===== config.mk =====
export PLATFORM = ihp-sg13g2
export DESIGN_NAME = zion_clr_rap_reg_arb
export DESIGN_NICKNAME = d
export VERILOG_FILES = /design/src/rtl/zion_clr_rap_reg_arb.sv
export SDC_FILE = /design/constraint.sdc
export NUM_CORES = 1
export LEC_CHECK = 0
export ABC_AREA = 1
export BUFFER_PORTS_ARGS = -buffer_cell sg13g2_buf_2
export CELL_PAD_IN_SITES_DETAIL_PLACEMENT = 1
export CELL_PAD_IN_SITES_GLOBAL_PLACEMENT = 1
export CORE_MARGIN = 25
export CORE_UTILIZATION = 38
export DETAILED_ROUTE_END_ITERATION = 10
export PLACE_DENSITY_LB_ADDON = 0.12
export SYNTH_ARGS = -nofsm -noshare
export SYNTH_HDL_FRONTEND = slang
export SYNTH_SLANG_ARGS = --single-unit

===== constraint.sdc =====
create_clock -name clk -period 4.12 [get_ports clk]
set_input_delay 0.824 -clock clk [delete_from_list [all_inputs] [get_ports clk]]
set_output_delay 0.824 -clock clk [all_outputs]
set_load 0.01 [all_outputs]

===== src/rtl/zion_clr_rap_reg_arb.sv =====
// Round-robin arbitrated shared register: each requester writes data or clears it back to INI_DATA.
// Optional ZION_CLR_RAP_REG_ARB_CLR_PRIO_EN gives clear requests strict priority over writes.
module zion_clr_rap_reg_arb #(
    parameter int                NUM_REQ  = 4,
    parameter int                WIDTH    = 32,
    parameter logic [WIDTH-1:0]  INI_DATA = 32'h1,
    localparam int               ID_W     = $clog2(NUM_REQ)
) (
    input  logic                       clk,
    input  logic                       rst_n,
    input  logic                       iHold,
    input  logic [NUM_REQ-1:0]         iReqVld,
    input  logic [NUM_REQ-1:0]         iReqClr,
    input  logic [NUM_REQ*WIDTH-1:0]   iReqDat,
    output logic [NUM_REQ-1:0]         oReqRdy,
    output logic [WIDTH-1:0]           oDat,
    output logic                       oUpdVld,
    output logic [ID_W-1:0]            oUpdId,
    output logic                       oUpdClr
);

    // Handshake: requester k transfers on a rising edge where iReqVld[k] & oReqRdy[k];
    // the requester keeps valid/type/data stable until then, oReqRdy is one-hot or zero.

    logic [ID_W-1:0]    ptr;
    logic [NUM_REQ-1:0] cand;
    logic [NUM_REQ-1:0] gnt;
    logic [ID_W-1:0]    gnt_id;
    logic               gnt_any;
    logic               gnt_clr;
    logic [WIDTH-1:0]   gnt_dat;

    always_comb begin
`ifdef ZION_CLR_RAP_REG_ARB_CLR_PRIO_EN
        // Any pending clear restricts the round-robin to clear requesters only.
        cand = (|(iReqVld & iReqClr)) ? (iReqVld & iReqClr) : iReqVld;
`else
        cand = iReqVld;
`endif
    end

    always_comb begin
        int idx;
        idx     = 0;
        gnt     = '0;
        gnt_id  = '0;
        gnt_any = 1'b0;
        if (rst_n && !iHold) begin
            for (int i = 0; i < NUM_REQ; i++) begin
                idx = (int'(ptr) + i) % NUM_REQ;
                if (!gnt_any && cand[idx]) begin
                    gnt_any  = 1'b1;
                    gnt[idx] = 1'b1;
                    gnt_id   = ID_W'(idx);
                end
            end
        end
    end

    always_comb begin
        gnt_clr = iReqClr[gnt_id];
        gnt_dat = iReqDat[int'(gnt_id)*WIDTH +: WIDTH];
        oReqRdy = gnt;
    end

    always_ff @(posedge clk or negedge rst_n) begin
        if (!rst_n) begin
            ptr     <= '0;
            oDat    <= INI_DATA;
            oUpdVld <= 1'b0;
            oUpdId  <= '0;
            oUpdClr <= 1'b0;
        end else begin
            oUpdVld <= 1'b0;
            if (gnt_any) begin
                oDat    <= gnt_clr ? INI_DATA : gnt_dat;
                oUpdVld <= 1'b1;
                oUpdId  <= gnt_id;
                oUpdClr <= gnt_clr;
                ptr     <= (gnt_id == ID_W'(NUM_REQ-1)) ? '0 : gnt_id + ID_W'(1);
            end
        end
    end

endmodule


# Word level (Yosys, flattened, before mapping)

Cells that the tools add are included.

Add/sub/neg operators: 4
Magnitude comparators: 9
Equality and inequality tests: 1
Shift-type cells: 1
Multiplexer cells: 45
Bitwise gates (word level): 6
Reduce and logical (&&, ||, !) cells: 15

Operators by type and width:

| cell                                                | count |
|---|---|
| variable part select 128 x 8 -> 32 bit              | 1 |
| two-way mux 32 bit                                  | 1 |
| two-way mux 4 bit                                   | 8 |
| two-way mux 1 bit                                   | 21 |
| < comparator 3 x 4 -> 1 bit, second input constant  | 3 |
| two-way mux 2 bit                                   | 6 |
| OR 4 bit                                            | 3 |
| binary-select mux 1 bit (select 2 bit)              | 5 |
| >= comparator 3 x 1 -> 1 bit, second input constant | 3 |
| demux 1 bit (select 2 bit)                          | 4 |
| logical AND 1 bit                                   | 8 |
| < comparator 2 x 3 -> 1 bit, second input constant  | 2 |
| OR reduction 2 bit                                  | 3 |
| adder 2 x 1 -> 2 bit, second input constant         | 2 |
| adder 2 bit, second input constant                  | 2 |
| logical NOT 1 bit                                   | 4 |
| AND 1 bit, first input constant                     | 3 |
| == test 2 bit, second input constant                | 1 |
| >= comparator 2 x 1 -> 1 bit, second input constant | 1 |

Register bits: 38
Input port bits: 139
Output and inout port bits: 40
Logic and storage cells: 86

# Longest topological paths before layout

Gate-level depths: netlist of run 1.

Word-level depth: 20
Depth in mapped cells: 19
Gate-level depth less buffers: 14

# Worst setup path after synthesis of run 1

No wires, ideal clock.

Path kind: input to output
Start: input port iReqVld[3]
End: output port oReqRdy[3]
Arrival time: 1674 ps
Data required time: 3296 ps
Slack: 1622 ps
Stages on the path: 13
Buffers on the path: 4
Cells stage by stage: inv_1 > nand2_1 > nand2_2 > nand2_1 > nor2_1 > nand2_2 > nand3_1 > buf_2 > nand2_2 > buf_8 > buf_8 > buf_8 > nor2_1

Word-level cells in the longest chain between the ends: 16
Elaborated cells between the ends (all ways): 34
Classes of those cells: mux (25); bitwise (3); reduce/logical (6)

Ends and longest elaborated chain:

| item                                    | line | text |
|---|---|---|
| from (decl)                             | 12   | `input logic [NUM_REQ-1:0] iReqVld,` |
| binary-select mux 1 bit (select 2 bit)  | 51   | `if (!gnt_any && cand[idx]) begin` |
| two-way mux 1 bit (not written as such) | 51   |  |
| two-way mux 1 bit                       | 51   |  |
| two-way mux 1 bit                       | 48   | `if (rst_n && !iHold) begin` |
| logical NOT 1 bit                       | 51   |  |
| logical AND 1 bit                       | 51   |  |
| two-way mux 1 bit                       | 51   |  |
| two-way mux 1 bit                       | 48   |  |
| logical NOT 1 bit                       | 51   |  |
| logical AND 1 bit                       | 51   |  |
| two-way mux 1 bit                       | 51   |  |
| two-way mux 1 bit                       | 48   |  |
| logical NOT 1 bit                       | 51   |  |
| logical AND 1 bit                       | 51   |  |
| two-way mux 4 bit *                     | 51   |  |
| two-way mux 4 bit *                     | 48   |  |
| to (decl)                               | 15   | `output logic [NUM_REQ-1:0] oReqRdy,` |

Every way passes the cells marked *; elsewhere a longest branch is shown, timed or not. The select of a mux whose other input is x is not followed.

# Final worst setup path of run 1

Start: input port iReqVld[1]
End: output port oReqRdy[2]

Same word-level chain as after synthesis.

==> results.yml, run 1 <==
run_status:
  outcome: "finished, final reports clean"
worst_setup_path:
  ff2ff_setup_slack_ns: 1.63
  cp_slowest_cell: "a21oi_1"
  path_buf_inv: 4
  cp_max_fo: 4
  reg2reg_depth: 20
  cp_top_family: "simple AND/OR/NAND/NOR gates"
  reg2reg_to: "oDat[14]$_DFFE_PN0P_"
  cp.depth: 13
  max_stage_delay_ns: 0.14
  worstSetupEndpoint: "oReqRdy[2]"
  worst_ep_arrival_time_ns: 1.86
  worst_path_most_repeated_cell: "nand2_1"
  critical_path.cell_chain: "buf_2, inv_1, nand2_1, nand2_1, nor2b_2, nor2_2, inv_1, nor2_1, nor2_1, a21oi_1, nand2_1, a21oi_1, buf_2"
  crit_type: "input port to primary output"
  cp-end-kind: "primary output"
  start_kind: "input port"
  critical_path_required_ns: 3.30
  critical_path.startpoint: "iReqVld[1]"
  r2r-start: "ptr[0]$_DFFE_PN0P_"
cells_and_area:
  finalNetCount: 914
  layout_commonest_cell: "buf_2"
  final_cell_area_um2: 8020
  syn2layout_area_growth_pct: 26.0
  layout_common_cells: "buf_2, nand3_1, nand2_1"
  antennaDiodeCount: 0
  drive_gt1_share_pct: 26.7
clock_tree:
  postCtsSetupBuffers: 0
  clk-insertion-delay-late_ns: 0.23
  cts_root_buffer: "buf_4"
  htree_levels: 3
  clock_sinks: 38
  clk_pin_slew_ns: 0.04
  ctsHoldBuffers: 0
  tritoncts: "built"
  clockBufferDepth: 2
  ctsResizeCount: 0
  cts_buffers: 9
sta:
  fin_crit_sh_pct: 65.1
  drv_slew: 0
  period_minus_slack_ns: 2.68
  hold_viol: 0
  clock_skew_ns: 0.00586
  worst_pin_slew_ns: 0.287
  fin_tns_setup_ns: 0
  final-setup-viol-count: 0
  drv_fanout: 0
  rsz0062_at_grt: "no"
  timing.slew.headroom_pct: 88.6
  fmaxAchievable_ghz: 0.373
routing:
  drt_iter0_markers: 196
  wl_um: 21400
  routedWlPerCell_um: 27.6
  antenna_left: 0
  num_vias: 4172
  via_per_inst: 5.38
  route.detailed.drc: 0
  dr.pass1.iters: 4
floorplan:
  start_util_pct: 39.7
  die_h_um: 179
  io_pins: 179
  row_count: 33
  core_area_um2: 16000
  dieArea_um2: 32200
  dieWidth_um: 179
  tapcell.inserted: 0
power:
  power_uw: 1750
  p_leak_uw: 0.452
  comb_power_share_pct: 47.3
  peakVddDrop_uv: 3910
  intPower_uw: 1090
  p_switching_uw: 657
  powerDensity_nw_per_um2: 218
  seqPwrFrac_pct: 42.7
  swShare_pct: 37.6
  clkPwrFrac_pct: 10.0
grt:
  grt_pass1_wl_um: 31800
  gr-usage-all-layers_pct: 8.85
  antenna_found_initial: 0
  grt_pass1_vias: 4601
  grt_max_degree: 9
  grt.overflow.total: 0
synthesis:
  postSynthAreaPerCell_um2: 11.2
  synth_area_um2: 6360
  synth-compound-area-share_pct: 1.88
  syn_nets: 705
  yosys-mux-area-fraction_pct: 0
  synthCells: 566
  yosys.area_share.xor_xnor_pct: 0.456
  yosysWarnings: 1
  synth.ff_latch_count: 38
  synth_comb_area_leader: "simple AND/OR/NAND/NOR gates"
  synth.distinct_cells: 27
  yosys_most_used_dff: "dfrbpq_1"
  yosys.area_share.simple_pct: 52.7
  seq_area_frac_synth_pct: 29.2
placement:
  io_buffers: 178
  placed_cell_area_um2: 7880
  routabilityCongestion: 0.586
  dpl.hpwl_um: 18400
min_path:
  min-delay-path-class: "register to register"
job:
  maxCapViolations: 0
[Yosys cell counts (2+ instances only)]
cell	count	share of area, %
nand3_1	165	24
buf_2	21	3.0
nor2_1	21	2.4
nand2b_1	62	8.8
buf_1	10	1.1
inv_1	74	6.3
nor2_2	5	0.86
inv_4	2	0.34
nand2_1	124	14
buf_8	10	3.7
a21oi_1	6	0.86
nand2_2	11	1.9
dfrbpq_1	38	29
o21ai_1	3	0.43
nand3b_1	2	0.40
[layout make-up]
| cell class | instances | area, um2 |
|---|---|---|
| clock buffer | 9 | 131 |
| clock inverter | 2 | 10.9 |
| fill | 1320 | 8030 |
| inverter | 77 | 443 |
| multi-input combinational | 408 | 3500 |
| timing repair buffer | 241 | 2070 |
| sequential | 38 | 1860 |
[registers in the layout, summed over array words and instances, names as in the netlist]
register  cells
oUpdId        2
oUpdClr       1
ptr           2
oDat         32
oUpdVld       1
[worst reg2reg max path, stage delays in order (launching register included)]
cell	delay, ns
dfrbpq_1	0.21
buf_1	0.23
inv_8	0.05
buf_1	0.12
nand2_1	0.06
nand2_2	0.07
nand2_2	0.07
nand2_2	0.07
nor2_2	0.07
nor2_1	0.06
nor2_2	0.12
buf_1	0.22
buf_1	0.20
buf_1	0.14
buf_1	0.15
buf_1	0.18
nand3_1	0.10
nand3_1	0.06
nand2_1	0.06
nand3_1	0.05
nand2_1	0.06
[power groups by stage]
stage	Sequential (uW)	Combinational, uW	Clock (uW)
final	747	828	175
after global routing	760	931	195
after CTS	749	838	178
after detailed placement	754	834	0
after global placement	753	809	0
after floorplan	764	554	0
[how the worst min path moves through the flow]
stage,startpoint,to,slack [ns],cells after the start
finish,oDat[28]$_DFFE_PN0P_,oDat[28]$_DFFE_PN0P_,0.29,2
global placement,oDat[18]$_DFFE_PN0P_,oDat[18]$_DFFE_PN0P_,0.28,2
CTS,oDat[28]$_DFFE_PN0P_,oDat[28]$_DFFE_PN0P_,0.30,2
floorplan,oDat[0]$_DFFE_PN1P_,oDat[0]$_DFFE_PN1P_,0.27,2
global route,oDat[11]$_DFFE_PN0P_,oDat[11]$_DFFE_PN0P_,0.31,2
detailed placement,oDat[28]$_DFFE_PN0P_,oDat[28]$_DFFE_PN0P_,0.28,2
[metrics by stage]
| stage | hold WS, ns | cells | worst slack (ns) | utilization [%] |
|---|---|---|---|---|
| global placement | 0.283 | 764 | 1.40 | 49.1 |
| global route | 0.311 | 775 | 1.34 | 50.0 |
| detailed placement | 0.283 | 764 | 1.35 | 49.1 |
| finish | 0.294 | 775 | 1.44 | 50.0 |
| floorplan | 0.271 | 566 | 1.62 | - |
| CTS | 0.296 | 775 | 1.45 | 50.0 |
[cell families after synthesis]
kind of cell,Yosys count
and+or+nand+nor,394
DFF,38
AOI/OAI and AO/OA,12
buffers and inverters,120
xor gates and xnor gates,2
[metal layers]
layer | vias up | GRT usage [%] | wire length [um]
Metal3 | 39 | 14.6 | 9990
Metal5 | - | 0 | 0
Metal1 | 2227 | - | -
Metal2 | 1906 | 21.5 | 11100
Metal4 | 0 | 0.113 | 245
Note: power is estimated with default switching activity, not from simulation.
==> run 2: changes to the inputs <==
- CORE_UTILIZATION: 38 -> 35
- clock period: 4.12 -> 2.8 ns (I/O delays scaled with it)
==> run 2 against run 1 <==
  * Final area grew 0.38%
  * Largest cell class unchanged
  * Non-clock buffer count grew 4
  * Critical path depth is the same
  * Die area grew 6.2%
  * Sequential share of layout area shrank 0.089 points
  * Largest power group unchanged
  * Flip-flop and latch count is the same
  * Clock power grew 44%
  * Sequential power grew 47%
==> results.yml, run 2 (synthesis gave the netlist of run 1 again) <==
worst_setup_path:
  crit_type: "register to primary output"
  cp_max_fo: 8
  cp-end-kind: "primary output"
  critical_path_required_ns: 2.24
  start_kind: "register"
  worst_ep_arrival_time_ns: 1.96
cells_and_area:
  fin_cells: 779
  finalNetCount: 918
  largest_reg_flops: 32
  largest_registers: "oDat: 32 flops, oUpdId: 2 flops, ptr: 2 flops"
  syn2layout_area_growth_pct: 26.5
  drive_gt1_share_pct: 26.7
  layout_commonest_cell: "buf_2"
  top_register: "oDat"
  layout_common_cells: "buf_2, nand3_1, nand2_1"
  antennaDiodeCount: 0
  fin_util_pct: 45.3
grt:
  grt_pass1_wl_um: 31700
  gr-usage-all-layers_pct: 8.24
  antenna_found_initial: 0
  grt_max_degree: 9
  grt_pass1_vias: 4580
  grt.overflow.total: 0
routing:
  via_per_inst: 5.30
  antenna_left: 0
  routedWlPerCell_um: 27.0
  num_vias: 4130
  wl_um: 21100
  drt_iter0_markers: 181
  route.detailed.drc: 0
  dr.pass1.iters: 4
clock_tree:
  postCtsSetupBuffers: 0
  clk-insertion-delay-late_ns: 0.22
  tritoncts: "built"
  clock_sinks: 38
  htree_levels: 3
  ctsResizeCount: 0
  clockBufferDepth: 2
  cts_root_buffer: "buf_4"
  ctsHoldBuffers: 0
  cts_buffers: 9
  clk_pin_slew_ns: 0.04
placement:
  routabilityCongestion: 0.573
  io_buffers: 178
  place_inst: 768
  dpl.hpwl_um: 18300
sta:
  final-setup-viol-count: 0
  worst_pin_slew_ns: 0.282
  drv_fanout: 0
  drv_slew: 0
  rsz0062_at_grt: "no"
  fin_crit_sh_pct: 89.9
  timing.slew.headroom_pct: 88.8
  clock_skew_ns: 0.00431
  period_minus_slack_ns: 2.52
  fin_tns_setup_ns: 0
  fmaxAchievable_ghz: 0.397
  hold_viol: 0
  timing.hold.ws_ns: 0.296
floorplan:
  start_util_pct: 35.8
  dieArea_um2: 34200
  die_h_um: 185
  row_count: 35
  tapcell.inserted: 0
  io_pins: 179
  dieWidth_um: 185
  core_area_um2: 17800
job:
  maxCapViolations: 0
power:
  powerDensity_nw_per_um2: 319
  peakVddDrop_uv: 5760
  p_leak_uw: 0.559
min_path:
  min-delay-path-class: "register to register"
run_status:
  outcome: "finished, final reports clean"
run 2: changes by cell type in the layout (fill, tap and decap cells not counted), sizes merged:
| cell | before | now |
|---|---|---|
| buf | 250 | 254 |
run 2: metal layers:
layer | up-vias | wire [um] | track usage, %
Metal2 | 1846 | 11100 | 20.5
Metal5 | - | 0 | 0
Metal3 | 40 | 9670 | 13.3
Metal4 | 0 | 234 | 0
Metal1 | 2244 | - | -
run 2: path summary, 6_finish.rpt:
check	start	endpoint	slack, ns	cells past startpoint
min in group asynchronous	rst_n	oUpdId[1]$_DFFE_PN0P_	0.78	2
setup / recovery	ptr[0]$_DFFE_PN0P_	oReqRdy[3]	0.28	13
max in group asynchronous	rst_n	oDat[9]$_DFFE_PN0P_	1.29	5
hold reg to reg	oDat[13]$_DFFE_PN0P_	oDat[13]$_DFFE_PN0P_	0.30	2
hold / removal	oDat[13]$_DFFE_PN0P_	oDat[13]$_DFFE_PN0P_	0.30	2
setup reg to reg	ptr[0]$_DFFE_PN0P_	oDat[16]$_DFFE_PN0P_	0.36	17
run 2: final cells by class:
class	count	area, um2
Clock buffer	9	131
Inverter	77	443
Fill cell	1449	9730
Timing Repair Buffer	245	2100
Sequential cell	38	1860
Multi-Input combinational cell	408	3500
Clock inverter	2	10.9
run 2: through the flow:
stage | instance area (um2) | total power [uW] | setup WS (ns)
2_1_floorplan | 6360 | 1940 | 0.830
3_3_place_gp | 7910 | 2300 | 0.468
3_5_place_dp | 7910 | 2330 | 0.359
4_1_cts | 8050 | 2590 | 0.261
5_1_grt | 8050 | 2770 | 0.0864
6_report | 8050 | 2570 | 0.284
run 2: power by group:
part	switching (uW)	internal, uW
logic	742	468
clock network	132	120
registers	85.2	1020
run 2: worst max-delay path: stages (launching register included):
cell      delay, ns
dfrbpq_1       0.33
buf_1          0.19
buf_1          0.15
nand2_1        0.08
nand2_2        0.06
nand2_2        0.07
inv_1          0.05
nor2_1         0.04
nand2_2        0.04
nand3_1        0.24
nand2_2        0.09
buf_1          0.19
nor2_1         0.08
buf_2          0.09
==> run 3: changes to the inputs <==
- CORE_MARGIN: 25 -> default
- PLACE_DENSITY_LB_ADDON: 0.12 -> 0.1
- SLEW_MARGIN: default -> 20
==> run 3 against run 2 <==
  * Clock power is essentially flat
  * Die area shrank 16%
  * Routed wire length shrank 7.5%
  * Highest routed layer unchanged
==> results.yml, run 3 (synthesis gave the netlist of run 1 again) <==
grt:
  gr-max-usage-layer: "Metal2"
  grt_use_metal2_pct: 21.5
  grt_pass1_vias: 4660
  grt_util_metal3_pct: 15.4
  grt.overflow.total: 0
  antenna_found_initial: 0
  grt_pass1_wl_um: 30100
  grt_use_metal4_pct: 0
  grt_max_degree: 9
  gr-usage-all-layers_pct: 9.06
cells_and_area:
  syn2layout_area_growth_pct: 26.3
  fillers: 1458
  layout_common_cells: "buf_2, nand3_1, nand2_1"
  largest_registers: "oDat: 32 flops, oUpdId: 2 flops, ptr: 2 flops"
  finalNetCount: 917
  multi_input_area_um2: 3500
  antennaDiodeCount: 0
  drive_gt1_share_pct: 26.6
  layout_commonest_cell: "buf_2"
  largest_reg_flops: 32
  top_register: "oDat"
  seq_area_um2: 1860
routing:
  dr.pass1.iters: 6
  via_per_inst: 5.26
  wirelength_metal2_um: 9980
  antenna_left: 0
  route.detailed.drc: 0
  routedWlPerCell_um: 25.0
  wl_metal3_um: 9290
  drt_iter0_markers: 126
  num_vias: 4089
  metal4_length_um: 205
  wl_um: 19500
worst_setup_path:
  worst_ep_arrival_time_ns: 1.84
  critical_path_required_ns: 2.24
  start_kind: "register"
  crit_type: "register to primary output"
  r2r-start: "ptr[0]$_DFFE_PN0P_"
  ff2ff_setup_slack_ns: 0.52
  cp_max_fo: 8
  reg2reg_to: "oDat[17]$_DFFE_PN0P_"
  cp-end-kind: "primary output"
  reg2reg_depth: 16
clock_tree:
  ctsHoldBuffers: 0
  cts_root_buffer: "buf_4"
  tritoncts: "built"
  postCtsSetupBuffers: 0
  ctsResizeCount: 0
  cts_buffers: 9
  clk-insertion-delay-late_ns: 0.23
  clockBufferDepth: 2
  clock_sinks: 38
  clk_pin_slew_ns: 0.04
  htree_levels: 3
sta:
  timing.slew.headroom_pct: 87.7
  timing.hold.ws_ns: 0.297
  fin_tns_setup_ns: 0
  period_minus_slack_ns: 2.40
  fmaxAchievable_ghz: 0.417
  drv_slew: 0
  fin_crit_sh_pct: 85.7
  rsz0062_at_grt: "no"
  worst_pin_slew_ns: 0.309
  final-setup-viol-count: 0
  drv_fanout: 0
  hold_viol: 0
  clock_skew_ns: 0.00331
floorplan:
  die_h_um: 170
  row_count: 35
  core_area_um2: 17800
  tapcell.inserted: 0
  dieWidth_um: 170
  start_util_pct: 35.8
  dieArea_um2: 28900
  io_pins: 179
min_path:
  min-delay-path-class: "register to register"
  hold_depth: 2
  worst_hold_path.endpoint: "oDat[20]$_DFFE_PN0P_"
  worstHoldStart: "oDat[20]$_DFFE_PN0P_"
placement:
  dpl.hpwl_um: 16700
  io_buffers: 178
  routabilityCongestion: 0.545
power:
  powerDensity_nw_per_um2: 318
  p_leak_uw: 0.556
  peakVddDrop_uv: 7120
run_status:
  outcome: "finished, final reports clean"
job:
  maxCapViolations: 0
## run 3: cell types whose count changed in the layout (fill, tap and decap cells not counted), sizes merged
cell,before,now
buf,254,253
## run 3: how the worst max path moves through the flow
| stage | end | startpoint | slack [ns] |
|---|---|---|---|
| after floorplan | oReqRdy[3] | iReqVld[3] | 0.83 |
| after global placement | oDat[12]$_DFFE_PN0P_ | iReqVld[2] | 0.43 |
| after detailed placement | oDat[17]$_DFFE_PN0P_ | iReqVld[3] | 0.35 |
| after CTS | oReqRdy[3] | ptr[0]$_DFFE_PN0P_ | 0.39 |
| after global routing | oReqRdy[3] | ptr[0]$_DFFE_PN0P_ | 0.23 |
| final | oReqRdy[3] | ptr[0]$_DFFE_PN0P_ | 0.40 |
## run 3: routing by layer
metal | share of wire (%) | vias to the layer above
Metal5 | 0 | -
Metal4 | 1.1 | 0
Metal3 | 48 | 37
Metal2 | 51 | 1823
Metal1 | - | 2229
## run 3: layout make-up
cell class,count,share of cell area (%)
Multi-Input combinational cell,408,43.5
Timing Repair Buffer,244,26.0
Sequential cell,38,23.1
Inverter,77,5.51
Clock buffer,9,1.62
Clock inverter,2,0.135
## run 3: stage by stage
stage          worst slack [ns]  instance area [um2]  utilization (%)  instances  power (uW)
3_5_place_dp              0.353                 7900             44.4        767        2320
5_1_grt                   0.227                 8040             45.2        778        2760
6_report                  0.400                 8040             45.2        778        2550
2_1_floorplan             0.830                 6360                -        566        1940
4_1_cts                   0.394                 8040             45.2        778        2580
3_3_place_gp              0.428                 7900             44.4        767        2300
## run 3: critical path, cell delays in order (launching register included)
cell and delay, ns:
dfrbpq_1 0.28, buf_1 0.19, xnor2_1 0.18, nand2_2 0.10, inv_1 0.04, nor2_1 0.04
nand2_2 0.04, nand3_1 0.22, nand2_2 0.11, buf_1 0.24, nor2_1 0.07, buf_2 0.09
## run 3: where the power goes
part           internal, uW  switching, uW
sequential             1020           95.4
clock                   120            131
combinational           468            719
